<file path="src/rtl/digit_serial_alu_if.sv">
// Request/response bundle for the digit-serial ALU: operands and op in, result and SM83 flags out.
interface digit_serial_alu_if #(parameter int WIDTH = 8);
  logic             start;
  logic [2:0]       op;
  logic [WIDTH-1:0] a;
  logic [WIDTH-1:0] b;
  logic             carry_in;
  logic             busy;
  logic             done;
  logic [WIDTH-1:0] result;
  logic             flag_z;
  logic             flag_n;
  logic             flag_h;
  logic             flag_c;

  modport master (output start, op, a, b, carry_in,
                  input  busy, done, result, flag_z, flag_n, flag_h, flag_c);
  modport slave  (input  start, op, a, b, carry_in,
                  output busy, done, result, flag_z, flag_n, flag_h, flag_c);
endinterface

</file>
<file path="src/rtl/digit_serial_alu.sv">
// Digit-serial ALU: WIDTH-bit operands, DIGIT bits per clock, LSD first, SM83 Z/N/H/C flags.
module digit_serial_alu #(
  parameter int WIDTH = 8,
  parameter int DIGIT = 4,
  parameter int HBIT  = 4
) (
  input logic              clk,
  input logic              reset,
  digit_serial_alu_if.slave bus
);
  localparam int NDIG = WIDTH / DIGIT;
  localparam int CW   = (NDIG > 1) ? $clog2(NDIG) : 1;
  localparam logic [CW-1:0] LAST = CW'(NDIG - 1);
  localparam logic [CW-1:0] HIDX = CW'(HBIT / DIGIT - 1);

  localparam logic [2:0] OP_ADD = 3'd0, OP_ADC = 3'd1, OP_SUB = 3'd2, OP_SBC = 3'd3,
                         OP_AND = 3'd4, OP_XOR = 3'd5, OP_OR  = 3'd6, OP_CP  = 3'd7;

  typedef enum logic [1:0] {S_IDLE, S_RUN, S_DONE} state_t;

  state_t           r_state, w_state_nxt;
  logic [CW-1:0]    r_cnt;
  logic [WIDTH-1:0] r_a, r_b, r_sh, r_result;
  logic [2:0]       r_op;
  logic             r_cy, r_zacc, r_hraw;
  logic             r_z, r_n, r_h, r_c;

  logic             w_accept, w_last, w_sub, w_cin0, w_cout, w_zero;
  logic [DIGIT-1:0] w_da, w_db, w_dig;
  logic [DIGIT:0]   w_sum;
  logic [WIDTH-1:0] w_a_rot, w_res, w_final;
  logic             w_fn, w_fh, w_fc;

  assign w_accept = bus.start && (r_state != S_RUN);
  assign w_last   = (r_cnt == LAST);

  always_comb begin
    w_state_nxt = r_state;
    case (r_state)
      S_IDLE:  if (bus.start) w_state_nxt = S_RUN;
      S_RUN:   if (w_last)    w_state_nxt = S_DONE;
      S_DONE:  w_state_nxt = bus.start ? S_RUN : S_IDLE;
      default: w_state_nxt = S_IDLE;
    endcase
  end

  always_comb begin
    case (bus.op)
      OP_ADC:        w_cin0 = bus.carry_in;
      OP_SUB, OP_CP: w_cin0 = 1'b1;
      OP_SBC:        w_cin0 = !bus.carry_in;
      default:       w_cin0 = 1'b0;
    endcase
  end

  // Operand A is rotated rather than shifted so CP can return it intact at the last digit.
  assign w_sub   = (r_op == OP_SUB) || (r_op == OP_SBC) || (r_op == OP_CP);
  assign w_da    = r_a[DIGIT-1:0];
  assign w_db    = w_sub ? ~r_b[DIGIT-1:0] : r_b[DIGIT-1:0];
  assign w_sum   = {1'b0, w_da} + {1'b0, w_db} + {{DIGIT{1'b0}}, r_cy};
  assign w_cout  = w_sum[DIGIT];
  assign w_a_rot = {w_da, r_a[WIDTH-1:DIGIT]};

  always_comb begin
    case (r_op)
      OP_AND:  w_dig = w_da & r_b[DIGIT-1:0];
      OP_XOR:  w_dig = w_da ^ r_b[DIGIT-1:0];
      OP_OR:   w_dig = w_da | r_b[DIGIT-1:0];
      default: w_dig = w_sum[DIGIT-1:0];
    endcase
  end

  assign w_res   = {w_dig, r_sh[WIDTH-1:DIGIT]};
  assign w_zero  = r_zacc && (w_dig == '0);
  assign w_final = (r_op == OP_CP) ? w_a_rot : w_res;

  always_comb begin
    w_fn = 1'b0;
    w_fh = 1'b0;
    w_fc = 1'b0;
    case (r_op)
      OP_ADD, OP_ADC: begin w_fh = r_hraw;  w_fc = w_cout;  end
      OP_SUB, OP_SBC, OP_CP: begin w_fn = 1'b1; w_fh = !r_hraw; w_fc = !w_cout; end
      OP_AND: w_fh = 1'b1;
      default: ;
    endcase
  end

  always_ff @(posedge clk) begin
    if (reset) begin
      r_state  <= S_IDLE;
      r_cnt    <= '0;
      r_a      <= '0;
      r_b      <= '0;
      r_sh     <= '0;
      r_op     <= OP_ADD;
      r_cy     <= 1'b0;
      r_zacc   <= 1'b0;
      r_hraw   <= 1'b0;
      r_result <= '0;
      r_z      <= 1'b0;
      r_n      <= 1'b0;
      r_h      <= 1'b0;
      r_c      <= 1'b0;
    end else begin
      r_state <= w_state_nxt;
      if (w_accept) begin
        r_a    <= bus.a;
        r_b    <= bus.b;
        r_op   <= bus.op;
        r_cy   <= w_cin0;
        r_cnt  <= '0;
        r_zacc <= 1'b1;
        r_hraw <= 1'b0;
      end else if (r_state == S_RUN) begin
        r_a    <= w_a_rot;
        r_b    <= r_b >> DIGIT;
        r_sh   <= w_res;
        r_cy   <= w_cout;
        r_zacc <= w_zero;
        r_cnt  <= r_cnt + 1'b1;
        if (r_cnt == HIDX) r_hraw <= w_cout;
        if (w_last) begin
          r_result <= w_final;
          r_z      <= w_zero;
          r_n      <= w_fn;
          r_h      <= w_fh;
          r_c      <= w_fc;
        end
      end
    end
  end

  assign bus.busy   = (r_state == S_RUN);
  assign bus.done   = (r_state == S_DONE);
  assign bus.result = r_result;
  assign bus.flag_z = r_z;
  assign bus.flag_n = r_n;
  assign bus.flag_h = r_h;
  assign bus.flag_c = r_c;
endmodule

</file>
<file path="src/flat_wrapper.sv">
// flat-port wrapper written by rule: the top's interface ports become plain ports
module digit_serial_alu_flat 
#(
  parameter int WIDTH = 8,
  parameter int DIGIT = 4,
  parameter int HBIT  = 4
)
  (clk, reset, bus_start, bus_op, bus_a, bus_b, bus_carry_in, bus_busy, bus_done, bus_result, bus_flag_z, bus_flag_n, bus_flag_h, bus_flag_c);
  digit_serial_alu_if #(.WIDTH(WIDTH)) bus_i ();
  input logic clk;
  input logic reset;
  input wire logic [$bits(bus_i.start)-1:0] bus_start;
  input wire logic [$bits(bus_i.op)-1:0] bus_op;
  input wire logic [$bits(bus_i.a)-1:0] bus_a;
  input wire logic [$bits(bus_i.b)-1:0] bus_b;
  input wire logic [$bits(bus_i.carry_in)-1:0] bus_carry_in;
  output wire logic [$bits(bus_i.busy)-1:0] bus_busy;
  output wire logic [$bits(bus_i.done)-1:0] bus_done;
  output wire logic [$bits(bus_i.result)-1:0] bus_result;
  output wire logic [$bits(bus_i.flag_z)-1:0] bus_flag_z;
  output wire logic [$bits(bus_i.flag_n)-1:0] bus_flag_n;
  output wire logic [$bits(bus_i.flag_h)-1:0] bus_flag_h;
  output wire logic [$bits(bus_i.flag_c)-1:0] bus_flag_c;
  assign bus_i.start = bus_start;
  assign bus_i.op = bus_op;
  assign bus_i.a = bus_a;
  assign bus_i.b = bus_b;
  assign bus_i.carry_in = bus_carry_in;
  assign bus_busy = bus_i.busy;
  assign bus_done = bus_i.done;
  assign bus_result = bus_i.result;
  assign bus_flag_z = bus_i.flag_z;
  assign bus_flag_n = bus_i.flag_n;
  assign bus_flag_h = bus_i.flag_h;
  assign bus_flag_c = bus_i.flag_c;
  digit_serial_alu #(.WIDTH(WIDTH), .DIGIT(DIGIT), .HBIT(HBIT)) u_core (.clk(clk), .reset(reset), .bus(bus_i));
endmodule
</file>
<file path="config.mk">
export PLATFORM = asap7
export DESIGN_NAME = digit_serial_alu_flat
export DESIGN_NICKNAME = d
export VERILOG_FILES = /design/src/rtl/digit_serial_alu_if.sv /design/src/rtl/digit_serial_alu.sv /design/src/flat_wrapper.sv
export SDC_FILE = /design/constraint.sdc
export NUM_CORES = 1
export LEC_CHECK = 0
export BUFFER_PORTS_ARGS = -buffer_cell BUFx2_ASAP7_75t_R
export CELL_PAD_IN_SITES_DETAIL_PLACEMENT = 1
export CELL_PAD_IN_SITES_GLOBAL_PLACEMENT = 2
export CORE_MARGIN = 0.75
export CORE_UTILIZATION = 39
export CORNER = BC
export CTS_BUF_LIST = BUFx8_ASAP7_75t_R
export DETAILED_ROUTE_END_ITERATION = 10
export GPL_TIMING_DRIVEN = 0
export PLACE_DENSITY = 0.81
export SYNTH_ARGS = -nofsm -noshare
export SYNTH_HDL_FRONTEND = slang
export SYNTH_SLANG_ARGS = --single-unit
</file>
<file path="constraint.sdc">
# times in ps, capacitances in fF
create_clock -name clk -period 450 [get_ports clk]
set_input_delay 45 -clock clk [delete_from_list [all_inputs] [get_ports clk]]
set_output_delay 45 -clock clk [all_outputs]
set_load 0.5 [all_outputs]
</file>
Word-level counts from Yosys, hierarchy flattened
Index checks and enable logic that the tools add are counted.
{"block": "classes", "add_sub_neg": 3, "n_mul": 0, "n_div": 0, "n_lt_le_gt_ge": 0, "eq_ne": 16, "n_shift": 0, "mux": 19, "n_bitwise": 6, "n_reduce_logical": 19}
{"operator": "$mux W8", "n": 5}
{"operator": "$eq A3 B3 Y1 const B", "n": 5}
{"operator": "$eq A3 B2 Y1 const B", "n": 4}
{"operator": "$pmux W4 S3", "n": 1}
{"operator": "$eq A3 B1 Y1 const B", "n": 2}
{"operator": "$mux W1", "n": 6}
{"operator": "$pmux W1 S3", "n": 2}
{"operator": "$pmux W2 S3", "n": 1}
{"operator": "$reduce_and A2 Y1", "n": 3}
{"operator": "$reduce_or A2 Y1", "n": 3}
{"operator": "$add A4 B4 Y5", "n": 1}
{"operator": "$add A5 B1 Y5", "n": 1}
{"operator": "$and A4 B4 Y4", "n": 1}
{"operator": "$logic_not A4 Y1", "n": 1}
{"operator": "$mux W2", "n": 2}
{"operator": "$mux W4", "n": 1}
{"operator": "$ne A2 B1 Y1 const B", "n": 2}
{"operator": "$not A4 Y4", "n": 1}
{"operator": "$or A4 B4 Y4", "n": 1}
{"operator": "$xor A4 B4 Y4", "n": 1}
{"operator": "$logic_not A1 Y1", "n": 3}
{"operator": "$logic_not A3 Y1", "n": 1}
{"operator": "$reduce_and A3 Y1", "n": 1}
{"operator": "$reduce_or A3 Y1", "n": 1}
{"operator": "10 further kinds", "n": 13}
{"block": "totals", "regBits": 45, "latchBits": 0, "ramBits": 0, "rom_bits": 0, "in_bits": 23, "memories": 0}

Logic depth before layout (Yosys ltp)
Gate-level depths: netlist of the first run.
{"block": "depth", "depth_word": 11, "depth_mapped": 13, "mapped_depth_nobuf": 12}

Worst setup path before layout of the first run
Ideal clock, no wire load.
{"block": "synth_timing", "kind": "reg-to-reg", "startpoint": "reg u_core.r_op[2]", "endpoint": "reg u_core.r_zacc", "setup_time_ps": 15.4, "arrival_ps": 341.3, "t_required_ps": 434.6, "path_slack_ps": 93.3, "path_stages_with_launch": 14, "path_buffers": 1, "path_cell_list": "DFFHQNx1 > INVx4 > AO21x1 > BUFx6f > XNOR2x2 > FAx1 > FAx1 > INVx1 > AO21x1 > OA211x2 > AO221x1 > AOI221x1 > AND4x1 > AO32x1"}
{"block": "synth_via", "elab_chain_cells": 11, "word_cells_on_any_way": 16}
{"element": "from (decl)", "line_no": "digit_serial_alu.sv:24", "source": "logic [2:0] r_op;"}
{"element": "from (signal assigned)", "line_no": "digit_serial_alu.sv:110", "source": "r_op <= bus.op;"}
{"element": "$eq A3 B2 Y1", "line_no": "digit_serial_alu.sv:57", "source": "assign w_sub = (r_op == OP_SUB) || (r_op == OP_SBC) || (r_op == OP_CP);"}
{"element": "$logic_or A1 B1 Y1 (2 in series)", "line_no": "digit_serial_alu.sv:57"}
{"element": "$mux W4", "line_no": "digit_serial_alu.sv:59", "source": "assign w_db = w_sub ? ~r_b[DIGIT-1:0] : r_b[DIGIT-1:0];"}
{"element": "$add A4 B4 Y5", "line_no": "digit_serial_alu.sv:60", "source": "assign w_sum = {1'b0, w_da} + {1'b0, w_db} + {{DIGIT{1'b0}}, r_cy};"}
{"element": "$add A5 B1 Y5", "line_no": "digit_serial_alu.sv:60"}
{"element": "$pmux W4 S3 *", "line_no": "digit_serial_alu.sv:65", "source": "case (r_op)"}
{"element": "$logic_not A4 Y1 *", "line_no": "digit_serial_alu.sv:74", "source": "assign w_zero = r_zacc && (w_dig == '0);"}
{"element": "$logic_and A1 B1 Y1 *", "line_no": "digit_serial_alu.sv:74"}
{"element": "$mux W1 *", "line_no": "digit_serial_alu.sv:115", "source": "end else if (r_state == S_RUN) begin"}
{"element": "$mux W1 *", "line_no": "digit_serial_alu.sv:107", "source": "if (w_accept) begin"}
{"element": "to (signal assigned)", "line_no": "digit_serial_alu.sv:120", "source": "r_zacc <= w_zero;"}
{"element": "to (decl)", "line_no": "digit_serial_alu.sv:25", "source": "logic r_cy, r_zacc, r_hraw;"}
Mark *: on every way between the ends. The rest lies on a longest branch, timed or not. The select of a mux whose other input is x is not followed.
A chain may end at the register's enable or synchronous reset.

Final worst setup path of the first run
Same ends and word-level chain as after synthesis.

==> summary.md, run 1 <==
| Metric | Value |
|---|---|
| Die span in x | `11.2 um` |
| Grt ovf | `0` |
| Vias after detailed routing | `2728` |
| Via/cell ratio | `6.82` |
| First-pass GRT wire length | `1330 um` |
| Slew at the pin with the worst max-slew slack | `89.6 ps` |
| Lkg Pwr | `24.7 nW` |
| Clock Skew | `2.23 ps` |
| Pwr dens | `9160 nW/um^2` |
| Placed insts | `392` |
| Tcrit/Tclk final | `86.9%` |
| Max_slew headroom | `72.0%` |
| Worst-path clk slew | `13 ps` |
| Synth area leader | `DFFHQNx1` |
| CTS Buffer Depth | `2` |
| Worst VDD drop | `2.72 mV` |
| Residual DRC | `0` |
| Worst hold path class | `in -> reg` |
| Area share of the largest cell type after synthesis | `32.6%` |
| ANT cells | `0` |
| Final Max Tran Viols | `0` |
| Reg area | `12.0 um^2` |
| Post-CTS setup buffers | `0` |
| Largest net degree at the start of global routing | `13` |
| Core ar. | `91.3 um^2` |
| Tot GR Track Use | `8.39%` |
| Clock latency on the worst-skew pair | `37 ps` |
| Setup crit start kind | `flop` |
| Resize count post-CTS | `0` |
| Area of the multi-input gates | `21.3 um^2` |
| Final HPWL from detailed placement | `614 um` |
| Worst Path Max Fanout | `10` |
| Critical path data arrival time | `420 ps` |
| Final Instance Area | `42.4 um^2` |
| Syn avg cell area | `0.128 um^2` |
| Nets | `354` |
| DP Area | `41.3 um^2` |
| Endpoints failing hold | `0` |
| RSZ-0062 raised after global routing | `no` |
| DR WL/cell | `2.05 um` |
| Status | `finished, final reports clean` |
| Area growth syn-to-layout | `15.7%` |
| Post-synth net total | `312` |
| Routed wire length | `819 um` |
| Die ar. | `125 um^2` |
| Hold_ws | `27.3 ps` |
| Buffers added on ports | `35` |
| Commonest non-fill, non-tap cells in the layout | `BUFx2, DFFHQNx1, INVx1, NAND2x1, OA211x2` |
| CTS tree | `built` |
| #FFs+latches synth | `41` |
| Starting Density | `40.2%` |
| Mapped cell area | `36.7 um^2` |
| Site Rows | `35` |
| Setup violators final | `0` |
| Synth top area cells | `DFFHQNx1, OA211x2, AOI211x1, NAND2x1, BUFx2` |
| Final Instance Count excl. Fillers | `400` |
| Distinct cells, synth | `33` |
| H-tree lvl count | `2` |
| Post-route minimum period | `391 ps` |
| Achievable Freq | `2.56 GHz` |
| First DRT Iteration DRCs | `127` |
| I/O pin cnt | `37` |
| GP Congestion | `0.554` |
| Yosys warnings | `1` |
| Crit end category | `flop` |
| Setup TNS | `0 ps` |
| Clock buffer count from CTS | `5` |
| Most common cell after layout, fill and taps aside | `BUFx2` |
| Max cap viols | `0` |
| Req. time, crit path | `479 ps` |
| Vias in the first global route | `2697` |
| Clk root buf | `BUFx8` |
| Share of layout cells above drive strength 1 | `39.7%` |
| Die height | `11.2 um` |
| Sequential area share after synthesis | `32.6%` |
| Filler instances | `620` |
| Clock Sinks | `41` |
| Drt pass-1 iters | `4` |
| Hold-fix buffers, CTS | `0` |
| Gate Count Post-Synth | `287` |
| Number of nets still failing antenna checks after routing | `0` |
| Setup CP Type | `reg -> reg` |
[path summary, 6_finish.rpt]
| check | start | end | slack [ps] | depth (start not counted) |
|---|---|---|---|---|
| worst max-delay path | u_core.r_op[2] | u_core.r_zacc | 59 | 13 |
| worst min-delay path | bus_b[4] | u_core.r_b[4] | 27 | 2 |
| worst max register to register | u_core.r_op[2] | u_core.r_zacc | 59 | 13 |
| worst min register to register | u_core.bus.result[0] | u_core.bus.result[0] | 41 | 1 |
[per-layer routing]
metal  track usage (%)  wire length (um)  part of all wire [%]
M2                20.5               369                    45
M3                16.7               393                    48
M4                1.85                45                   5.5
M5                1.49                10                   1.2
M6                   0                 0                     0
M7                   0                 0                     0
[worst max-delay path, stage by stage (launching register included)]
cell and delay, ps:
DFFHQNx1 56, INVx4 15, AO21x1 21, BUFx6f 16
XNOR2x2 23, FAx1 25, FAx1 56, INVx1 29
AO21x1 21, OA211x2 25, AO221x1 23, AOI221x1 23
AND4x1 29, AO32x1 19
[stage by stage]
step                util [%]  setup WS, ps  total power, mW
finish                  46.5          58.7            0.389
global route            46.5          44.9            0.401
CTS                     46.5          59.7            0.390
detailed placement      45.2          55.2            0.282
global placement        45.2          60.3            0.281
floorplan                  -          93.3            0.262
[power breakdown]
group	internal, mW	switching (mW)	leakage, nW	total, mW
Combinational	0.0578	0.0597	17.0	0.117
Sequential	0.151	0.00866	6.66	0.160
Clock	0.0620	0.0493	0.978	0.111
Total	0.271	0.118	24.7	0.389
[registers in the layout, summed over array words and instances (netlist names)]
name               cells
u_core.r_state         2
u_core.r_hraw          1
u_core.r_cnt           1
u_core.bus.flag_z      1
u_core.r_op            3
u_core.bus.flag_h      1
u_core.bus.flag_c      1
u_core.r_b             8
u_core.r_sh            4
u_core.r_zacc          1
u_core.r_cy            1
u_core.bus.flag_n      1
u_core.bus.result      8
u_core.r_a             8
[logic make-up after synthesis]
| logic type | share of synthesized area [%] |
|---|---|
| AO/OA/AOI/OAI | 34.3 |
| XOR/XNOR | 3.58 |
| adder cells (fa/ha/maj) | 1.11 |
| buffers and inverters | 9.46 |
| flip-flops | 32.6 |
| AND/OR/NAND/NOR | 18.9 |
[cell type report]
| type | count | area share, % |
|---|---|---|
| Tap cell | 70 | 4.81 |
| Buffer | 25 | 4.57 |
| Clock inverter | 2 | 0.275 |
| Timing Repair Buffer | 35 | 6.01 |
| Multi-Input combinational cell | 187 | 50.1 |
| Clock buffer | 6 | 2.47 |
| Sequential cell | 41 | 28.2 |
| Inverter | 34 | 3.61 |
[synth_stat cells]
cell type  count
AO32x1         5
XNOR2x2        2
OR3x1          7
BUFx2         21
OA211x2       34
INVx1         33
AO22x1         5
OA21x2         5
BUFx6f         1
AND3x1         7
OR4x1          1
XOR2x2         4
AO222x2        1
INVx4          1
OA33x2         1
OAI21x1        4
AOI221x1       2
XNOR2x1        1
OR5x1          2
BUFx3          3
DFFHQNx1      41
AO21x1        16
NOR2x1         8
AO221x1        4
OAI22x1        1
AOI211x1      19
OR2x2          6
XOR2x1         1
AND4x1         3
NAND2x1       34
AOI21x1        2
AND2x2        10
FAx1           2
Note: power is estimated with default switching activity, not from simulation.
==> run 2: changes to the inputs <==
- ABC_AREA: unset -> 1
- CORE_UTILIZATION: 39 -> 38
- PLACE_DENSITY: 0.81 -> 0.82
==> run 2 against run 1 <==
  * Global-route usage decreased by 0.55 points
  * Critical path type unchanged
  * Clock power about the same
  * Critical endpoint unchanged
  * Largest power group unchanged
  * Setup slack improved by 87 ps
==> summary.md, run 2 <==
| Metric | Value |
|---|---|
| Status | `finished, final reports clean (unchanged)` |
| Commonest non-fill, non-tap cells in the layout | `INVx1, BUFx2, DFFHQNx1 (was BUFx2, DFFHQNx1, INVx1, NAND2x1, OA211x2)` |
| RSZ-0062 raised after global routing | `no (unchanged)` |
| Clock latency on the worst-skew pair | `37 ps (about the same)` |
| Distinct cells, synth | `27 (was 33)` |
| Clk root buf | `BUFx8 (unchanged)` |
| CP max-delay cell | `FAx1 (was DFFHQNx1)` |
| First DRT Iteration DRCs | `39 (was 127)` |
| Final Max Tran Viols | `0 (unchanged)` |
| Most common cell after layout, fill and taps aside | `INVx1 (was BUFx2)` |
| Area share of the largest cell type after synthesis | `34.9% (was 32.6%)` |
| Synth top area cells | `DFFHQNx1, AO21x1, INVx1, AND2x2, NOR2x1 (was DFFHQNx1, OA211x2, AOI211x1, NAND2x1, BUFx2)` |
| I/O pin cnt | `37 (unchanged)` |
| Syn avg cell area | `0.119 um^2 (was 0.128 um^2)` |
| Grt ovf | `0 (unchanged)` |
| Main synth FF type | `DFFHQNx1 (unchanged)` |
| Max_slew headroom | `80.0% (was 72.0%)` |
| Crit end category | `flop (unchanged)` |
| Mapped cell area | `34.3 um^2 (was 36.7 um^2)` |
| Drt pass-1 iters | `2 (was 4)` |
| Slowest cell delay on critical path | `55 ps (was 56 ps)` |
| Nets | `355 (was 354)` |
| Resize count post-CTS | `0 (unchanged)` |
| Count leader, synth | `INVx1 (was DFFHQNx1)` |
| Die span in x | `11.0 um (was 11.2 um)` |
| Req. time, crit path | `478 ps (was 479 ps)` |
| Worst VDD drop | `1.85 mV (was 2.72 mV)` |
| Pwr dens | `8970 nW/um^2 (was 9160 nW/um^2)` |
| Buf/Inv on CP | `0 (was 3)` |
| Post-CTS setup buffers | `0 (unchanged)` |
| Die height | `11.0 um (was 11.2 um)` |
| Hold-fix buffers, CTS | `0 (unchanged)` |
| Clock Skew | `1.96 ps (was 2.23 ps)` |
| Vias in the first global route | `2519 (was 2697)` |
| Worst-path clk slew | `14 ps (was 13 ps)` |
| DR WL/cell | `1.89 um (was 2.05 um)` |
| Share of layout cells above drive strength 1 | `34.4% (was 39.7%)` |
| Tcrit/Tclk final | `67.7% (was 86.9%)` |
| Core ar. | `86.8 um^2 (was 91.3 um^2)` |
| Clock buffer count from CTS | `5 (unchanged)` |
| HP Start | `bus_op[2] (was bus_b[4])` |
| Largest net degree at the start of global routing | `15 (was 13)` |
| Setup violators final | `0 (unchanged)` |
| Post-synth net total | `313 (was 312)` |
| GP Congestion | `0.537 (was 0.554)` |
| Lkg Pwr | `24.9 nW (was 24.7 nW)` |
| Clock Sinks | `41 (unchanged)` |
| CTS Buffer Depth | `2 (unchanged)` |
| Slew at the pin with the worst max-slew slack | `63.9 ps (was 89.6 ps)` |
| CTS tree | `built (unchanged)` |
| Yosys warnings | `1 (unchanged)` |
| Post-route minimum period | `305 ps (was 391 ps)` |
| Critical path startpoint | `u_core.r_op[1] (was u_core.r_op[2])` |
| Number of nets still failing antenna checks after routing | `0 (unchanged)` |
| R2r startpoint | `u_core.r_op[1] (was u_core.r_op[2])` |
| Die ar. | `121 um^2 (was 125 um^2)` |
| Crit-path leading delay family | `adder cells (was compound AO/OA/AOI/OAI gates)` |
| Critical path data arrival time | `333 ps (was 420 ps)` |
| Pwr Total | `0.358 mW (was 0.389 mW)` |
| Setup crit start kind | `flop (unchanged)` |
| Filler instances | `606 (was 620)` |
| Site Rows | `34 (was 35)` |
| Gate Count Post-Synth | `288 (was 287)` |
| Vias after detailed routing | `2576 (was 2728)` |
| #FFs+latches synth | `41 (unchanged)` |
| Endpoints failing hold | `0 (unchanged)` |
| Worst hold path class | `in -> reg (unchanged)` |
| Routed wire length | `753 um (was 819 um)` |
| Tot GR Track Use | `7.84% (was 8.39%)` |
| Worst Path Max Fanout | `9 (was 10)` |
| Starting Density | `39.5% (was 40.2%)` |
| Synth area leader | `DFFHQNx1 (unchanged)` |
| Max cap viols | `0 (unchanged)` |
| Via/cell ratio | `6.46 (was 6.82)` |
| Post-synth ARST share | `0% (unchanged)` |
| Synth top cells by count | `INVx1, DFFHQNx1, AO21x1, AND2x2, NOR2x1 (was DFFHQNx1, NAND2x1, OA211x2, INVx1, BUFx2)` |
| Final HPWL from detailed placement | `578 um (was 614 um)` |
| Setup CP Type | `reg -> reg (unchanged)` |
| Sequential area share after synthesis | `34.9% (was 32.6%)` |
| CP cell instances | `AOI21x1 > XOR2x2 > FAx1 > FAx1 > NOR2x1 > AOI221x1 > NAND2x1 > NOR2x1 > NAND2x1 > AOI21x1 (was INVx4 > AO21x1 > BUFx6f > XNOR2x2 > FAx1 > FAx1 > INVx1 > AO21x1 > OA211x2 > AO221x1 > AOI221x1 > AND4x1 > AO32x1)` |
| Residual DRC | `0 (unchanged)` |
| Setup TNS | `0 ps (unchanged)` |
| Area growth syn-to-layout | `16.6% (was 15.7%)` |
| First-pass GRT wire length | `1200 um (was 1330 um)` |
| H-tree lvl count | `2 (unchanged)` |
| ANT cells | `0 (unchanged)` |
| Achievable Freq | `3.28 GHz (was 2.56 GHz)` |
| Buffers added on ports | `35 (unchanged)` |
[run 2: changes by cell type in the layout (fill, tap and decap cells not counted), moves of 12 or more]
cell      change
AOI21x1      +12
NAND2x1      -20
AO21x1       +20
AOI211x1     -18
INVx1        +15
OA211x2      -26
[run 2: final timing paths]
path,end,slack (ps),cells after the start
hold / removal,u_core.r_op[2],23,2
setup / recovery,u_core.r_zacc,145,10
setup reg to reg,u_core.r_zacc,145,10
hold reg to reg,u_core.bus.flag_c,46,2
[run 2: worst register-to-register path: cells and delay by family, from the launching register on]
kind            cells  stage delay (ps)
fa+ha+maj           2               87
compound gates      3               75
flops               1               51
simple gates        4               48
xor+xnor            1               35
[run 2: routing by layer]
| metal | vias up | wire [um] | global-route usage, % |
|---|---|---|---|
| M5 | 0 | 18 | 2.24 |
| M7 | - | 0 | 0 |
| M2 | 1426 | 335 | 18.3 |
| M1 | 1035 | - | - |
| M4 | 19 | 41 | 1.92 |
| M6 | 0 | 0 | 0 |
| M3 | 96 | 358 | 15.6 |
[run 2: cell families (layout without fill, tap and decap cells)]
family | Yosys count | count (layout) | share of synthesized area, %
buffers and inverters | 65 | 108 | 9.62
adder cells (fa/ha/maj) | 2 | 2 | 1.19
AND/OR/NAND/NOR | 68 | 68 | 17.9
flip-flops | 41 | 41 | 34.9
AO/OA/AOI/OAI | 104 | 104 | 32.6
XOR/XNOR | 8 | 8 | 3.79
[run 2: final cells by class]
cell class              count  area (um^2)  share of cell area, %
well taps                  68         1.98                   4.97
clock buffers               5        0.875                   2.19
flip-flops and latches     41         12.0                   29.9
clock inverters             3        0.262                  0.657
multi-input cells         182         19.0                   47.6
inverters                  52         2.35                   5.88
plain buffers              13        0.948                   2.37
repair buffers             35         2.55                   6.39
[run 2: power breakdown]
part / internal [mW] / switching (mW)
Sequential: 0.149 / 0.00766
Clock: 0.0547 / 0.0558
Combinational: 0.0411 / 0.0500
[run 2: through the flow]
step | utilization [%] | instances | hold WS (ps) | setup slack, ps | area, um^2
after floorplan | - | 288 | 43.3 | 170 | 34.3
after global placement | 44.7 | 391 | 45.0 | 145 | 38.8
after detailed placement | 44.7 | 391 | 45.9 | 144 | 38.8
after CTS | 46.0 | 399 | 22.7 | 145 | 39.9
after global routing | 46.0 | 399 | 22.5 | 134 | 39.9
final | 46.0 | 399 | 23.4 | 145 | 39.9
